### config.mk
export PLATFORM = asap7
export DESIGN_NAME = ieee_conv_arbiter
export DESIGN_NICKNAME = d
export VERILOG_FILES = /design/src/rtl/ieee_conv_arbiter.sv
export SDC_FILE = /design/constraint.sdc
export NUM_CORES = 1
export LEC_CHECK = 0
export BUFFER_PORTS_ARGS = -buffer_cell BUFx2_ASAP7_75t_R
export CORE_UTILIZATION = 54
export CORNER = WC
export CTS_BUF_LIST = BUFx8_ASAP7_75t_R BUFx16f_ASAP7_75t_R
export DETAILED_ROUTE_END_ITERATION = 6
export PLACE_DENSITY = 0.88
export SLEW_MARGIN = 30
export SYNTH_ARGS = -nofsm -noshare
export SYNTH_HDL_FRONTEND = slang
export SYNTH_SLANG_ARGS = --single-unit
### constraint.sdc
# times in ps, capacitances in fF
create_clock -name clk -period 990 [get_ports clk]
set_input_delay 148.5 -clock clk [delete_from_list [all_inputs] [get_ports clk]]
set_output_delay 148.5 -clock clk [all_outputs]
set_load 10 [all_outputs]
### src/rtl/ieee_conv_arbiter.sv
// Round-robin arbiter/sequencer sharing one combinational IEEE converter between two requesters.
// Optional macro IEEE_ARB_ZERO_BYPASS_EN: all-zero operands skip the converter wait.
module ieee_conv_arbiter #(
  parameter int CONV_CYCLES = 2
) (
  input  logic        clk,
  input  logic        rst,
  input  logic        req0_valid,
  output logic        req0_ready,
  input  logic [4:0]  req0_a,
  input  logic [4:0]  req0_b,
  input  logic        req1_valid,
  output logic        req1_ready,
  input  logic [4:0]  req1_a,
  input  logic [4:0]  req1_b,
  output logic [4:0]  conv_in1,
  output logic [4:0]  conv_in2,
  input  logic [31:0] conv_out,
  output logic        rsp_valid,
  input  logic        rsp_ready,
  output logic        rsp_id,
  output logic [31:0] rsp_data,
  output logic        busy
);
  localparam logic [1:0] IDLE = 2'd0;
  localparam logic [1:0] CONV = 2'd1;
  localparam logic [1:0] RESP = 2'd2;

  logic [1:0] state;
  logic       ptr;
  logic [3:0] cnt;
  logic       grant_any;
  logic       grant_id;
  logic [4:0] win_a;
  logic [4:0] win_b;
  logic       zero_ops;

  // Ready is gated by rst so nothing reads as accepted while reset is held.
  always_comb begin
    grant_any = 1'b0;
    grant_id  = 1'b0;
    if (state == IDLE && !rst) begin
      if (req0_valid && req1_valid) begin
        grant_any = 1'b1;
        grant_id  = ptr;
      end else if (req0_valid) begin
        grant_any = 1'b1;
        grant_id  = 1'b0;
      end else if (req1_valid) begin
        grant_any = 1'b1;
        grant_id  = 1'b1;
      end
    end
  end

  assign req0_ready = grant_any && !grant_id;
  assign req1_ready = grant_any && grant_id;
  assign win_a      = grant_id ? req1_a : req0_a;
  assign win_b      = grant_id ? req1_b : req0_b;
  assign busy       = (state != IDLE);

`ifdef IEEE_ARB_ZERO_BYPASS_EN
  assign zero_ops = (win_a == 5'd0) && (win_b == 5'd0);
`else
  assign zero_ops = 1'b0;
`endif

  always_ff @(posedge clk or posedge rst) begin
    if (rst) begin
      state     <= IDLE;
      ptr       <= 1'b0;
      cnt       <= 4'd0;
      conv_in1  <= 5'd0;
      conv_in2  <= 5'd0;
      rsp_valid <= 1'b0;
      rsp_id    <= 1'b0;
      rsp_data  <= 32'd0;
    end else begin
      case (state)
        IDLE: begin
          if (grant_any) begin
            conv_in1 <= win_a;
            conv_in2 <= win_b;
            rsp_id   <= grant_id;
            if (zero_ops) begin
              rsp_data  <= 32'd0;
              rsp_valid <= 1'b1;
              cnt       <= 4'd0;
              state     <= RESP;
            end else begin
              cnt   <= 4'(CONV_CYCLES);
              state <= CONV;
            end
          end
        end
        CONV: begin
          // The accept edge counts as the first settle cycle, so capture happens at cnt==1.
          if (cnt == 4'd1) begin
            rsp_data  <= conv_out;
            rsp_valid <= 1'b1;
            cnt       <= 4'd0;
            state     <= RESP;
          end else begin
            cnt <= cnt - 4'd1;
          end
        end
        RESP: begin
          if (rsp_ready) begin
            rsp_valid <= 1'b0;
            ptr       <= ~rsp_id;
            state     <= IDLE;
          end
        end
        default: state <= IDLE;
      endcase
    end
  end
endmodule

# Word-level counts from Yosys, hierarchy flattened
# Index checks and enable logic that the tools add are counted.
# Widths: inputs -> output; s select.
totals:
  reg_bits: 51
  in_bits: 57
  elab_cells: 51
op_classes:
  n_mux: 19
  addsub: 1
  n_reduce_logical: 16
  eq_ne: 6
  n_bitwise: 1
op_table:
  columns: ["op", "count"]
  rows:
  - ["$mux 5", 2]
  - ["$mux 1", 9]
  - ["$mux 4", 2]
  - ["$pmux 4 s2", 1]
  - ["$reduce_and 2->1", 4]
  - ["$mux 2", 3]
  - ["$ne 2x2->1 const B", 3]
  - ["$pmux 2 s3", 1]
  - ["$reduce_and 3->1", 2]
  - ["$reduce_bool 2->1", 3]
  - ["$eq 4x1->1 const B", 1]
  - ["$logic_and 1x1->1", 4]
  - ["$sub 4x1->4 const B", 1]
  - ["$eq 2x1->1 const B", 1]
  - ["$eq 2x2->1 const B", 1]
  - ["$logic_not 1->1", 2]
  - ["$logic_not 2->1", 1]
  - ["$pmux 1 s2", 1]
  - ["$not 1->1", 1]

# Depth between registers and ports, before layout
# Gate-level depths: netlist of the first run.
logic_depth:
  depth_word: 6
  depth_mapped: 7

# Worst setup path after synthesis of the first run
# No wires, ideal clock.
synth_path:
  kind: "input to output"
  from: "input rst"
  to: "output req1_ready"
  n_path_buf: 1
  cell_stages: 3
  required_ps: 841.5
  arrival_ps: 601.1
  path_slack_ps: 240.4
  cell_sequence: "INVx1 -> AND5x1 -> BUFx2"
synth_between:
  elab_chain_cells: 4
synth_rtl:
  columns: ["item", "line", "source"]
  rows:
  - ["from (decl)", "7", "input logic rst,"]
  - ["$logic_not 1->1 (no line) *", null, null]
  - ["$logic_and 1x1->1 *", "42", "if (state == IDLE && !rst) begin"]
  - ["$mux 1", "42", null]
  - ["$logic_and 1x1->1 *", "57", "assign req1_ready = grant_any && grant_id;"]
  - ["to (decl)", "13", "output logic req1_ready,"]
# Every way passes the cells marked *; elsewhere a longest branch is shown, timed or not.

# Worst setup path in the final report of the first run
layout_path:
  from: "input rst"
  to: "output req0_ready"
layout_between:
  elab_chain_cells: 5
layout_rtl:
  columns: ["item", "line", "source"]
  rows:
  - ["$logic_not 1->1 (no line) *", null, null]
  - ["$logic_and 1x1->1 *", "42", null]
  - ["$mux 1", "42", null]
  - ["$logic_not 1->1", "56", "assign req0_ready = grant_any && !grant_id;"]
  - ["$logic_and 1x1->1 *", "56", null]
  - ["to (decl)", "9", "output logic req0_ready,"]
# Marks and branches as above.

==> flow_summary.yaml, run 1 <==
outcome:
  status: "finished, final reports clean"
sta:
  layout_setup_ws_ps: 292.4
  final-hold-violation-count: 0
  fin_skew_ps: 3.765
  timing.fmax_mhz: 1434
  slew_viol_final: 0
  period_share_pct: 70.46
  tns_ps: 0
  setup_viol: 0
  hold-worst-slack_ps: 89.72
  maxSlewHeadroom_pct: 36.47
  rsz0062_at_grt: "false"
  worstMarginPinSlew_ps: 203.3
  final.min_clock_period_ps: 697.6
critical_path:
  crit_fanout: 21
  end_kind: "primary output"
  startpoint_type: "input pin"
  arrival_ps: 549
  crit_required_ps: 842
  path_class: "input pin to primary output"
cts:
  cts_sinks: 51
  cts_setup_buffers: 0
  cts_buffers: 5
  ctsLongestPathBuffers: 2
  htreeDepth: 2
  cts_tree: "done"
  clk_latency_ps: 68
  clkTransAtPathRegs_ps: 26
  hold_buffers: 0
  cts_root_buf: "BUFx8"
  cts_resized: 0
power:
  pwr-share-comb_pct: 58.7
  p_per_area_nw_per_um2: 7235
  clock_power_share_pct: 10.0
  ir_drop_mv: 1.620
  netSwitchingFraction_pct: 48.03
  leakagePower_nw: 387.7
  power_frac_seq_pct: 31.2
  p_int_mw: 0.1709
  p_sw_mw: 0.1583
placement:
  portBuffers: 103
  dp_hpwl_um: 527.3
  place_congestion: 0.5304
  post-place-ws_ps: 298.7
synthesis:
  ys_seq_area_share_pct: 57.50
  syn_area_per_cell_um2: 0.1542
  synth_area_leaders: "DFFASRHQNx1 58%, OA21x2 10%, NAND2x1 9.9%, INVx1 6.5%, AO222x2 5.2%"
  yosysTopAreaCellShare_pct: 57.50
  yosysMostFrequentCell: "DFFASRHQNx1"
  synth_ff_type: "DFFASRHQNx1"
  synth.distinct_cells: 24
  netlist_area_um2: 33.62
  synth_cells: 218
  yosys_warnings: 1
  ys_top_cells_by_count: "51 x DFFASRHQNx1, 50 x INVx1, 38 x NAND2x1"
  yosys.area.top_type: "DFFASRHQNx1"
  ys_seq_elements: 51
  async_reset_ff_share_pct: 100.0
route:
  avgRoutedWirePerCell_um: 1.555
  ant_nets: 0
  drc_errors: 0
  drtIter0Drc: 49
  via_per_inst: 5.782
  wl_um: 664
  routed-via-count: 2469
  dr.pass1.iters: 3
final_layout:
  area_growth_syn_to_layout_pct: 35.52
  final.fill_count: 307
  final_util_pct: 76.97
  layout-drive-gt1-share_pct: 44.20
  diodes: 0
  fin_nets: 427
min_path:
  min_path_type: "flip-flop to flip-flop"
floorplanning:
  die_x_um: 9.890
  rows: 28
  die_area_um2: 97.81
  start_util_pct: 56.80
  die_y_um: 9.890
  ioPinCount: 104
  fp.coreArea_um2: 59.19
global_routing:
  grt_max_degree: 67
  grt-ovfl-total: 0
  grt_pass1_vias: 2485
  grt_pass1_wl_um: 1066
  grt.total_usage_pct: 8.256
job:
  cap_violations: 0
[registers in the layout, summed over array words and instances, names as in the netlist]
name       count
state          2
rsp_data      32
ptr            1
conv_in2       5
rsp_valid      1
cnt            4
rsp_id         1
conv_in1       5
[worst max-delay path, stage by stage]
cell	delay [ps]
BUFx2	27
INVx2	62
AND5x1	132
NOR2x1	95
BUFx2	81
[placed cells by master, fill, tap and decap left out, types with 2 or more instances in the layout]
master | synthesis | final
AND2x2 | 3 | 3
AND3x1 | 2 | 2
AO21x1 | 2 | 2
AO222x2 | 10 | 10
BUFx2 | 5 | 104
BUFx6f | 3 | 2
BUFx8 | 0 | 7
DFFASRHQNx1 | 51 | 51
INVx1 | 50 | 50
NAND2x1 | 38 | 38
NOR2x1 | 2 | 2
OA21x2 | 33 | 33
OAI21x1 | 3 | 3
TIEHIx1 | 1 | 51
XNOR2x2 | 2 | 2
[logic make-up (layout without fill, tap and decap cells)]
family                    after synthesis  after routing  share of synthesized area [%]
other                                   1             51                         0.1301
DFF                                    51             51                          57.50
AOI/OAI and AO/OA                      51             51                          17.91
and+or+nand+nor                        51             51                          13.57
buffers and inverters                  62            165                          9.931
xor gates and xnor gates                2              2                         0.9540
[final cells by class]
cell class	count	area [um2]	share of cell area [%]
clock buffer	7	1.225	2.688
clock inverter	1	0.04374	0.09600
inverter	50	2.202	4.832
multi-input combinational	104	10.91	23.94
sequential	51	19.33	42.43
tap	56	1.633	3.584
tie	51	2.231	4.896
timing repair buffer	107	7.990	17.54
[layer usage]
| metal | part of all wire, % | global-route usage, % | wire (um) |
|---|---|---|---|
| M3 | 48 | 16.35 | 319 |
| M4 | 12 | 4.051 | 80 |
| M2 | 32 | 16.01 | 210 |
| M5 | 8.0 | 4.436 | 53 |
| M6 | 0 | 0 | 0 |
| M7 | 0 | 0 | 0 |
[per-stage QoR]
step | area (um2) | instances | total power, mW
finish | 45.56 | 427 | 0.3296
global route | 45.56 | 427 | 0.3392
CTS | 45.27 | 425 | 0.3306
detailed placement | 44.00 | 417 | 0.2977
global placement | 44.00 | 417 | 0.2956
floorplan | 35.81 | 268 | 0.2655
[final timing paths]
check | start | endpoint | slack (ps) | cells past startpoint
max in group asynchronous | rst | rsp_data[10] | 690 | 5
min reg2reg | rsp_valid | rsp_valid | 90 | 1
max | rst | req0_ready | 292 | 5
min | rsp_valid | rsp_valid | 90 | 1
max reg2reg | state[1] | rsp_data[25] | 526 | 5
min in group asynchronous | rst | ptr | 110 | 2
[power by group through the flow]
stage	clock, mW	combinational, mW	sequential, mW
2_1_floorplan	0	0.164	0.101
3_3_place_gp	0	0.192	0.103
3_5_place_dp	0	0.194	0.104
4_1_cts	0.0333	0.194	0.103
5_1_grt	0.0345	0.200	0.104
6_report	0.0331	0.194	0.103
Power figures use the tool's default switching activity.
==> run 2: changes to the inputs <==
--- a/config.mk
+++ b/config.mk
@@ -5,12 +5,13 @@
 export SDC_FILE = /design/constraint.sdc
 export NUM_CORES = 1
 export LEC_CHECK = 0
+export ABC_AREA = 1
 export BUFFER_PORTS_ARGS = -buffer_cell BUFx2_ASAP7_75t_R
-export CORE_UTILIZATION = 54
+export CORE_UTILIZATION = 48
 export CORNER = WC
 export CTS_BUF_LIST = BUFx8_ASAP7_75t_R BUFx16f_ASAP7_75t_R
 export DETAILED_ROUTE_END_ITERATION = 6
-export PLACE_DENSITY = 0.88
+export PLACE_DENSITY = 0.79
 export SLEW_MARGIN = 30
 export SYNTH_ARGS = -nofsm -noshare
 export SYNTH_HDL_FRONTEND = slang
==> constraint.sdc (replaced) <==
# times in ps, capacitances in fF
create_clock -name clk -period 617 [get_ports clk]
set_input_delay 92.55 -clock clk [delete_from_list [all_inputs] [get_ports clk]]
set_output_delay 92.55 -clock clk [all_outputs]
set_load 10 [all_outputs]
==> run 2 against run 1 <==
Compared with the run above: worst setup slack got worse by 200 ps; sequential power rose by 59%; final cell count rose by 27%; global-route usage fell by 0.64 points; final area rose by 26%; via count rose by 26%; flip-flop and latch count did not move; first-iteration DRC count rose by 57%; critical path type is now flip-flop to primary output; largest power group unchanged.
==> flow_summary.yaml, run 2 <==
outcome:
  status: "finished, final reports clean"
critical_path:
  reg2reg_slack_ps: 155
  arrival_ps: 434
  crit_path_frequent_cell: "NAND2x2"
  critPathBufInv: 2
  cp_num_cells: 5
  worst_r2r_path_depth: 6
  slowest_delay_ps: 141
  startpoint_type: "flip-flop"
  rr_startpoint: "state[0]"
  cp-endpoint: "req1_ready"
  path_delay_family: "simple AND/OR/NAND/NOR gates"
  crit_required_ps: 524
  cp_slowest_cell: "DFFASRHQNx1"
  path_class: "flip-flop to primary output"
  worstSetupStartpoint: "state[0]"
  crit_fanout: 12
  crit_chain: "NAND2x2 -> NOR2x2 -> NAND2x2 -> INVx1 -> BUFx2"
  end_kind: "primary output"
  regToRegEndpoint: "conv_in2[4]"
power:
  p_int_mw: 0.2609
  leakagePower_nw: 460.9
  power_frac_seq_pct: 28.3
  clock_power_share_pct: 8.5
  total_power_mw: 0.5819
  netSwitchingFraction_pct: 55.09
  ir_drop_mv: 3.516
  p_per_area_nw_per_um2: 10140
  pwr-share-comb_pct: 63.3
  p_sw_mw: 0.3206
global_routing:
  busiest_layer: "M3"
  use_m3_pct: 15.59
  use_m2_pct: 15.39
  m4_usage_pct: 2.469
  grt.total_usage_pct: 7.614
  grt-ovfl-total: 0
  grt_max_degree: 68
  grt_pass1_vias: 3109
  grt_pass1_wl_um: 1366
synthesis:
  yosysTopAreaCellShare_pct: 42.50
  ys_seq_elements: 51
  syn_area_per_cell_um2: 0.1417
  ys_seq_area_share_pct: 42.50
  synth_comb_area_leader: "simple AND/OR/NAND/NOR gates"
  synth.distinct_cells: 24
  synth-simple-area-share_pct: 33.17
  yosys.area.top_type: "DFFASRHQNx1"
  yosys_warnings: 1
  netlist_area_um2: 45.49
  ys_top_cells_by_count: "67 x INVx1, 51 x DFFASRHQNx1, 42 x NAND3x1"
  synth_ff_type: "DFFASRHQNx1"
  synth_area_leaders: "DFFASRHQNx1 42%, NAND3x1 15%, NAND2x1 7.7%, AO21x1 6.7%, INVx1 6.4%"
  synth_xor_xnor_area_share_pct: 0.3526
  synth_compound_area_share_pct: 12.66
  yosys.area_share.adder_pct: 0
  yosysMostFrequentCell: "INVx1"
  synth_cells: 321
  async_reset_ff_share_pct: 100.0
final_layout:
  layout_common_cells: "108 x BUFx2, 68 x INVx1, 51 x DFFASRHQNx1, 51 x TIEHIx1, 42 x NAND3x1"
  regMostFlops: "rsp_data"
  final_area_um2: 57.37
  largest_reg_flops: 32
  seq_area_um2: 19.33
  diodes: 0
  area_growth_syn_to_layout_pct: 26.12
  mostFrequentLayoutCell: "BUFx2"
  largestRegisters: "rsp_data: 32 flops, conv_in1: 5 flops, conv_in2: 5 flops"
  multi_input_area_um2: 21.01
  layout-drive-gt1-share_pct: 27.97
  fin_nets: 528
  final_util_pct: 62.81
  final.fill_count: 517
sta:
  period_share_pct: 85.39
  final-hold-violation-count: 0
  maxSlewHeadroom_pct: 43.13
  tns_ps: 0
  setup_viol: 0
  worstMarginPinSlew_ps: 182.0
  rsz0062_at_grt: "false"
  fin_skew_ps: 3.783
  timing.fmax_mhz: 1898
  hold-worst-slack_ps: 53.29
  final.min_clock_period_ps: 526.8
  slew_viol_final: 0
route:
  routed-via-count: 3115
  wl_um: 817
  avgRoutedWirePerCell_um: 1.507
  drtIter0Drc: 77
  via_per_inst: 5.747
  dr.pass1.iters: 2
  ant_nets: 0
  drc_errors: 0
placement:
  portBuffers: 103
  dp_hpwl_um: 658.8
  place_area_um2: 56.25
  place_congestion: 0.5375
floorplanning:
  die_y_um: 11.73
  start_util_pct: 49.80
  rows: 35
  die_area_um2: 137.7
  die_x_um: 11.73
  ioPinCount: 104
  fp.coreArea_um2: 91.34
cts:
  htreeDepth: 2
  cts_buffers: 5
  cts_root_buf: "BUFx8"
  cts_sinks: 51
  clkTransAtPathRegs_ps: 30
  hold_buffers: 0
  clk_latency_ps: 70
  cts_setup_buffers: 0
  cts_tree: "done"
  ctsLongestPathBuffers: 2
  cts_resized: 0
job:
  cap_violations: 0
min_path:
  min_path_type: "input pin to async pin"
run 2: cell count changes in the layout (fill, tap and decap cells not counted), sizes merged, moves of 14 or more:
cell / previous run / this run
AO21: 2 / 35
AOI21: 1 / 15
INV: 51 / 71
NAND3: 0 / 43
NOR2: 2 / 18
OA21: 33 / 1
run 2: worst min path at each step:
| stage | to | cells past startpoint |
|---|---|---|
| 2_1_floorplan | rsp_valid | 1 |
| 3_3_place_gp | rsp_valid | 1 |
| 3_5_place_dp | rsp_valid | 1 |
| 4_1_cts | rsp_data[6] | 3 |
| 5_1_grt | rsp_data[6] | 3 |
| 6_report | rsp_data[7] | 2 |
run 2: worst reg2reg max path, stage by stage, from the launching register on:
cell and delay [ps]:
DFFASRHQNx1 141, NAND2x2 59, NOR2x2 62, NAND2x2 31
BUFx2 78, NAND3x1 36, NAND2x2 26
run 2: kinds of logic after synthesis:
family                 Yosys count
flip-flops                      51
XOR/XNOR                         1
AND/OR/NAND/NOR                122
AO/OA/AOI/OAI                   58
buffers and inverters           88
other                            1
run 2: power by group through the flow:
stage / clock (mW) / sequential (mW) / combinational (mW)
final: 0.0493 / 0.164 / 0.368
after global routing: 0.0526 / 0.168 / 0.382
after detailed placement: 0 / 0.166 / 0.371
after CTS: 0.0501 / 0.165 / 0.371
after global placement: 0 / 0.166 / 0.367
after floorplan: 0 / 0.161 / 0.323
run 2: final cells by class:
| class | instances | share of cell area [%] |
|---|---|---|
| well taps | 70 | 3.558 |
| clock inverters | 3 | 0.4320 |
| repair buffers | 113 | 15.04 |
| clock buffers | 5 | 1.525 |
| inverters | 68 | 5.235 |
| tie cells | 51 | 3.888 |
| multi-input cells | 181 | 36.62 |
| flip-flops and latches | 51 | 33.70 |
run 2: stage by stage:
step | setup slack, ps | cells
global route | 69.95 | 542
finish | 90.17 | 542
detailed placement | 156.7 | 534
global placement | 167.2 | 532
floorplan | 150.4 | 371
CTS | 89.17 | 542
run 2: layer usage:
metal	wire [um]	part of all wire [%]	up-vias
M7	0	0	-
M6	0	0	0
M5	67	8.2	0
M4	72	8.8	73
M3	407	50	183
M2	270	33	1620
M1	-	-	1239
==> run 3: changes to the inputs <==
--- a/config.mk
+++ b/config.mk
@@ -6,11 +6,11 @@
 export NUM_CORES = 1
 export LEC_CHECK = 0
 export ABC_AREA = 1
-export BUFFER_PORTS_ARGS = -buffer_cell BUFx2_ASAP7_75t_R
-export CORE_UTILIZATION = 48
+export CORE_UTILIZATION = 57
 export CORNER = WC
 export CTS_BUF_LIST = BUFx8_ASAP7_75t_R BUFx16f_ASAP7_75t_R
 export DETAILED_ROUTE_END_ITERATION = 6
+export DONT_BUFFER_PORTS = 1
 export PLACE_DENSITY = 0.79
 export SLEW_MARGIN = 30
 export SYNTH_ARGS = -nofsm -noshare
==> run 3 against run 2 <==
Compared with the run above: clock power decreased by 5.1%; sequential power about the same; sequential share of layout area increased by 5.5 points; total power decreased by 7.6%; count of clock-buffer cells in the layout unchanged; final area decreased by 14%; core utilization increased by 1.7 points; global-route usage increased by 0.45 points; combinational power decreased by 11%; fmax decreased by 9.0%; final cell count decreased by 20%; critical path type unchanged; critical endpoint unchanged; largest power group unchanged.
==> flow_summary.yaml, run 3 (synthesis gave the netlist of run 2 again) <==
outcome:
  status: "finished, final reports clean"
global_routing:
  grt_pass1_vias: 2646
  grt.total_usage_pct: 8.067
  grt_pass1_wl_um: 1254
  grt-ovfl-total: 0
  grt_max_degree: 72
critical_path:
  path_delay_family: "simple AND/OR/NAND/NOR gates"
  path_class: "flip-flop to primary output"
  regToRegEndpoint: "conv_in1[4]"
  arrival_ps: 486
  crit_fanout: 12
  cp_num_cells: 5
  worstSetupStartpoint: "state[0]"
  worst_r2r_path_depth: 6
  slowest_delay_ps: 140
  crit_chain: "NAND2x2 -> NOR2x2 -> NAND2x2 -> INVx1 -> BUFx2"
  cp_slowest_cell: "DFFASRHQNx1"
  cp-endpoint: "req1_ready"
  end_kind: "primary output"
  startpoint_type: "flip-flop"
  reg2reg_slack_ps: 126
  rr_startpoint: "state[0]"
  crit_required_ps: 524
  crit_path_frequent_cell: "NAND2x2"
  critPathBufInv: 2
placement:
  dp_hpwl_um: 600.9
  post-place-ws_ps: 116.8
  portBuffers: 0
  place_congestion: 0.5349
sta:
  period_share_pct: 93.83
  tns_ps: 0
  worstMarginPinSlew_ps: 203.2
  rsz0062_at_grt: "false"
  layout_setup_ws_ps: 38.09
  slew_viol_final: 0
  fin_skew_ps: 3.257
  timing.fmax_mhz: 1727
  setup_viol: 0
  maxSlewHeadroom_pct: 36.50
  final.min_clock_period_ps: 578.9
  final-hold-violation-count: 0
floorplanning:
  start_util_pct: 59.45
  fp.coreArea_um2: 76.52
  rows: 32
  die_area_um2: 119.5
  die_y_um: 10.93
  die_x_um: 10.93
  ioPinCount: 104
final_layout:
  final.fill_count: 418
  area_growth_syn_to_layout_pct: 8.493
  layout_common_cells: "67 x INVx1, 51 x DFFASRHQNx1, 51 x TIEHIx1, 42 x NAND3x1, 40 x NAND2x1"
  largestRegisters: "rsp_data: 32 flops, conv_in1: 5 flops, conv_in2: 5 flops"
  largest_reg_flops: 32
  diodes: 0
  regMostFlops: "rsp_data"
  fin_nets: 424
  layout-drive-gt1-share_pct: 7.629
  mostFrequentLayoutCell: "INVx1"
route:
  m2_length_um: 274
  wl_m3_um: 347
  routed-via-count: 2682
  avgRoutedWirePerCell_um: 1.798
  drtIter0Drc: 46
  wl_m4_um: 87
  wl_um: 775
  drc_errors: 0
  via_per_inst: 6.223
  ant_nets: 0
  dr.pass1.iters: 4
power:
  p_per_area_nw_per_um2: 10900
  leakagePower_nw: 352.7
  ir_drop_mv: 2.983
min_path:
  min_path_type: "input pin to async pin"
cts:
  cts_sinks: 51
  cts_setup_buffers: 0
  htreeDepth: 2
  cts_resized: 0
  clkTransAtPathRegs_ps: 25
  cts_root_buf: "BUFx8"
  ctsLongestPathBuffers: 2
  cts_buffers: 5
  clk_latency_ps: 69
  cts_tree: "done"
  hold_buffers: 0
job:
  cap_violations: 0
## run 3: worst reg2reg max path: cells and delay by family (launching register included)
family | cells | stage delay (ps)
buf+inv | 2 | 153
flops | 1 | 140
simple gates | 4 | 193
## run 3: layout make-up
type	count	area, um2	share of cell area, %
multi-input combinational	181	21.01	42.57
sequential	51	19.33	39.17
inverter	68	3.003	6.086
tie	51	2.231	4.520
tap	64	1.866	3.781
clock buffer	5	0.8748	1.773
timing repair buffer	9	0.8748	1.773
clock inverter	2	0.1604	0.3250
## run 3: metal layers
metal  share of wire, %  GRT usage (%)  up-vias
M1                    -              -     1029
M2                   35          17.07     1400
M3                   45          14.70      182
M4                   11          3.789       69
M5                  8.5          4.520        2
M6                    0              0        0
M7                    0              0        -
## run 3: power breakdown
| part | total [mW] | switching (mW) | leakage [nW] | internal (mW) |
|---|---|---|---|---|
| combinational | 0.326 | 0.256 | 211 | 0.0701 |
| clock | 0.0468 | 0.0240 | 19.0 | 0.0228 |
| sequential | 0.165 | 0.0293 | 123 | 0.136 |
| total | 0.538 | 0.309 | 353 | 0.228 |
## run 3: metrics by stage
step / std cells / utilization (%) / cell area, um2 / hold slack (ps) / power [mW]
CTS: 431 / 64.50 / 49.35 / 22.16 / 0.5416
global route: 431 / 64.50 / 49.35 / 20.17 / 0.5560
global placement: 424 / 63.15 / 48.32 / 84.24 / 0.4907
floorplan: 371 / - / 47.68 / 80.13 / 0.4835
detailed placement: 424 / 63.15 / 48.32 / 86.92 / 0.4948
finish: 431 / 64.50 / 49.35 / 20.16 / 0.5378
## run 3: worst min-delay path by stage
stage / startpoint / to / slack, ps
2_1_floorplan: rsp_valid / rsp_valid / 80
3_3_place_gp: rsp_valid / rsp_valid / 84
3_5_place_dp: rsp_valid / rsp_valid / 87
4_1_cts: rst / ptr / 22
5_1_grt: rst / ptr / 20
6_report: rst / ptr / 20
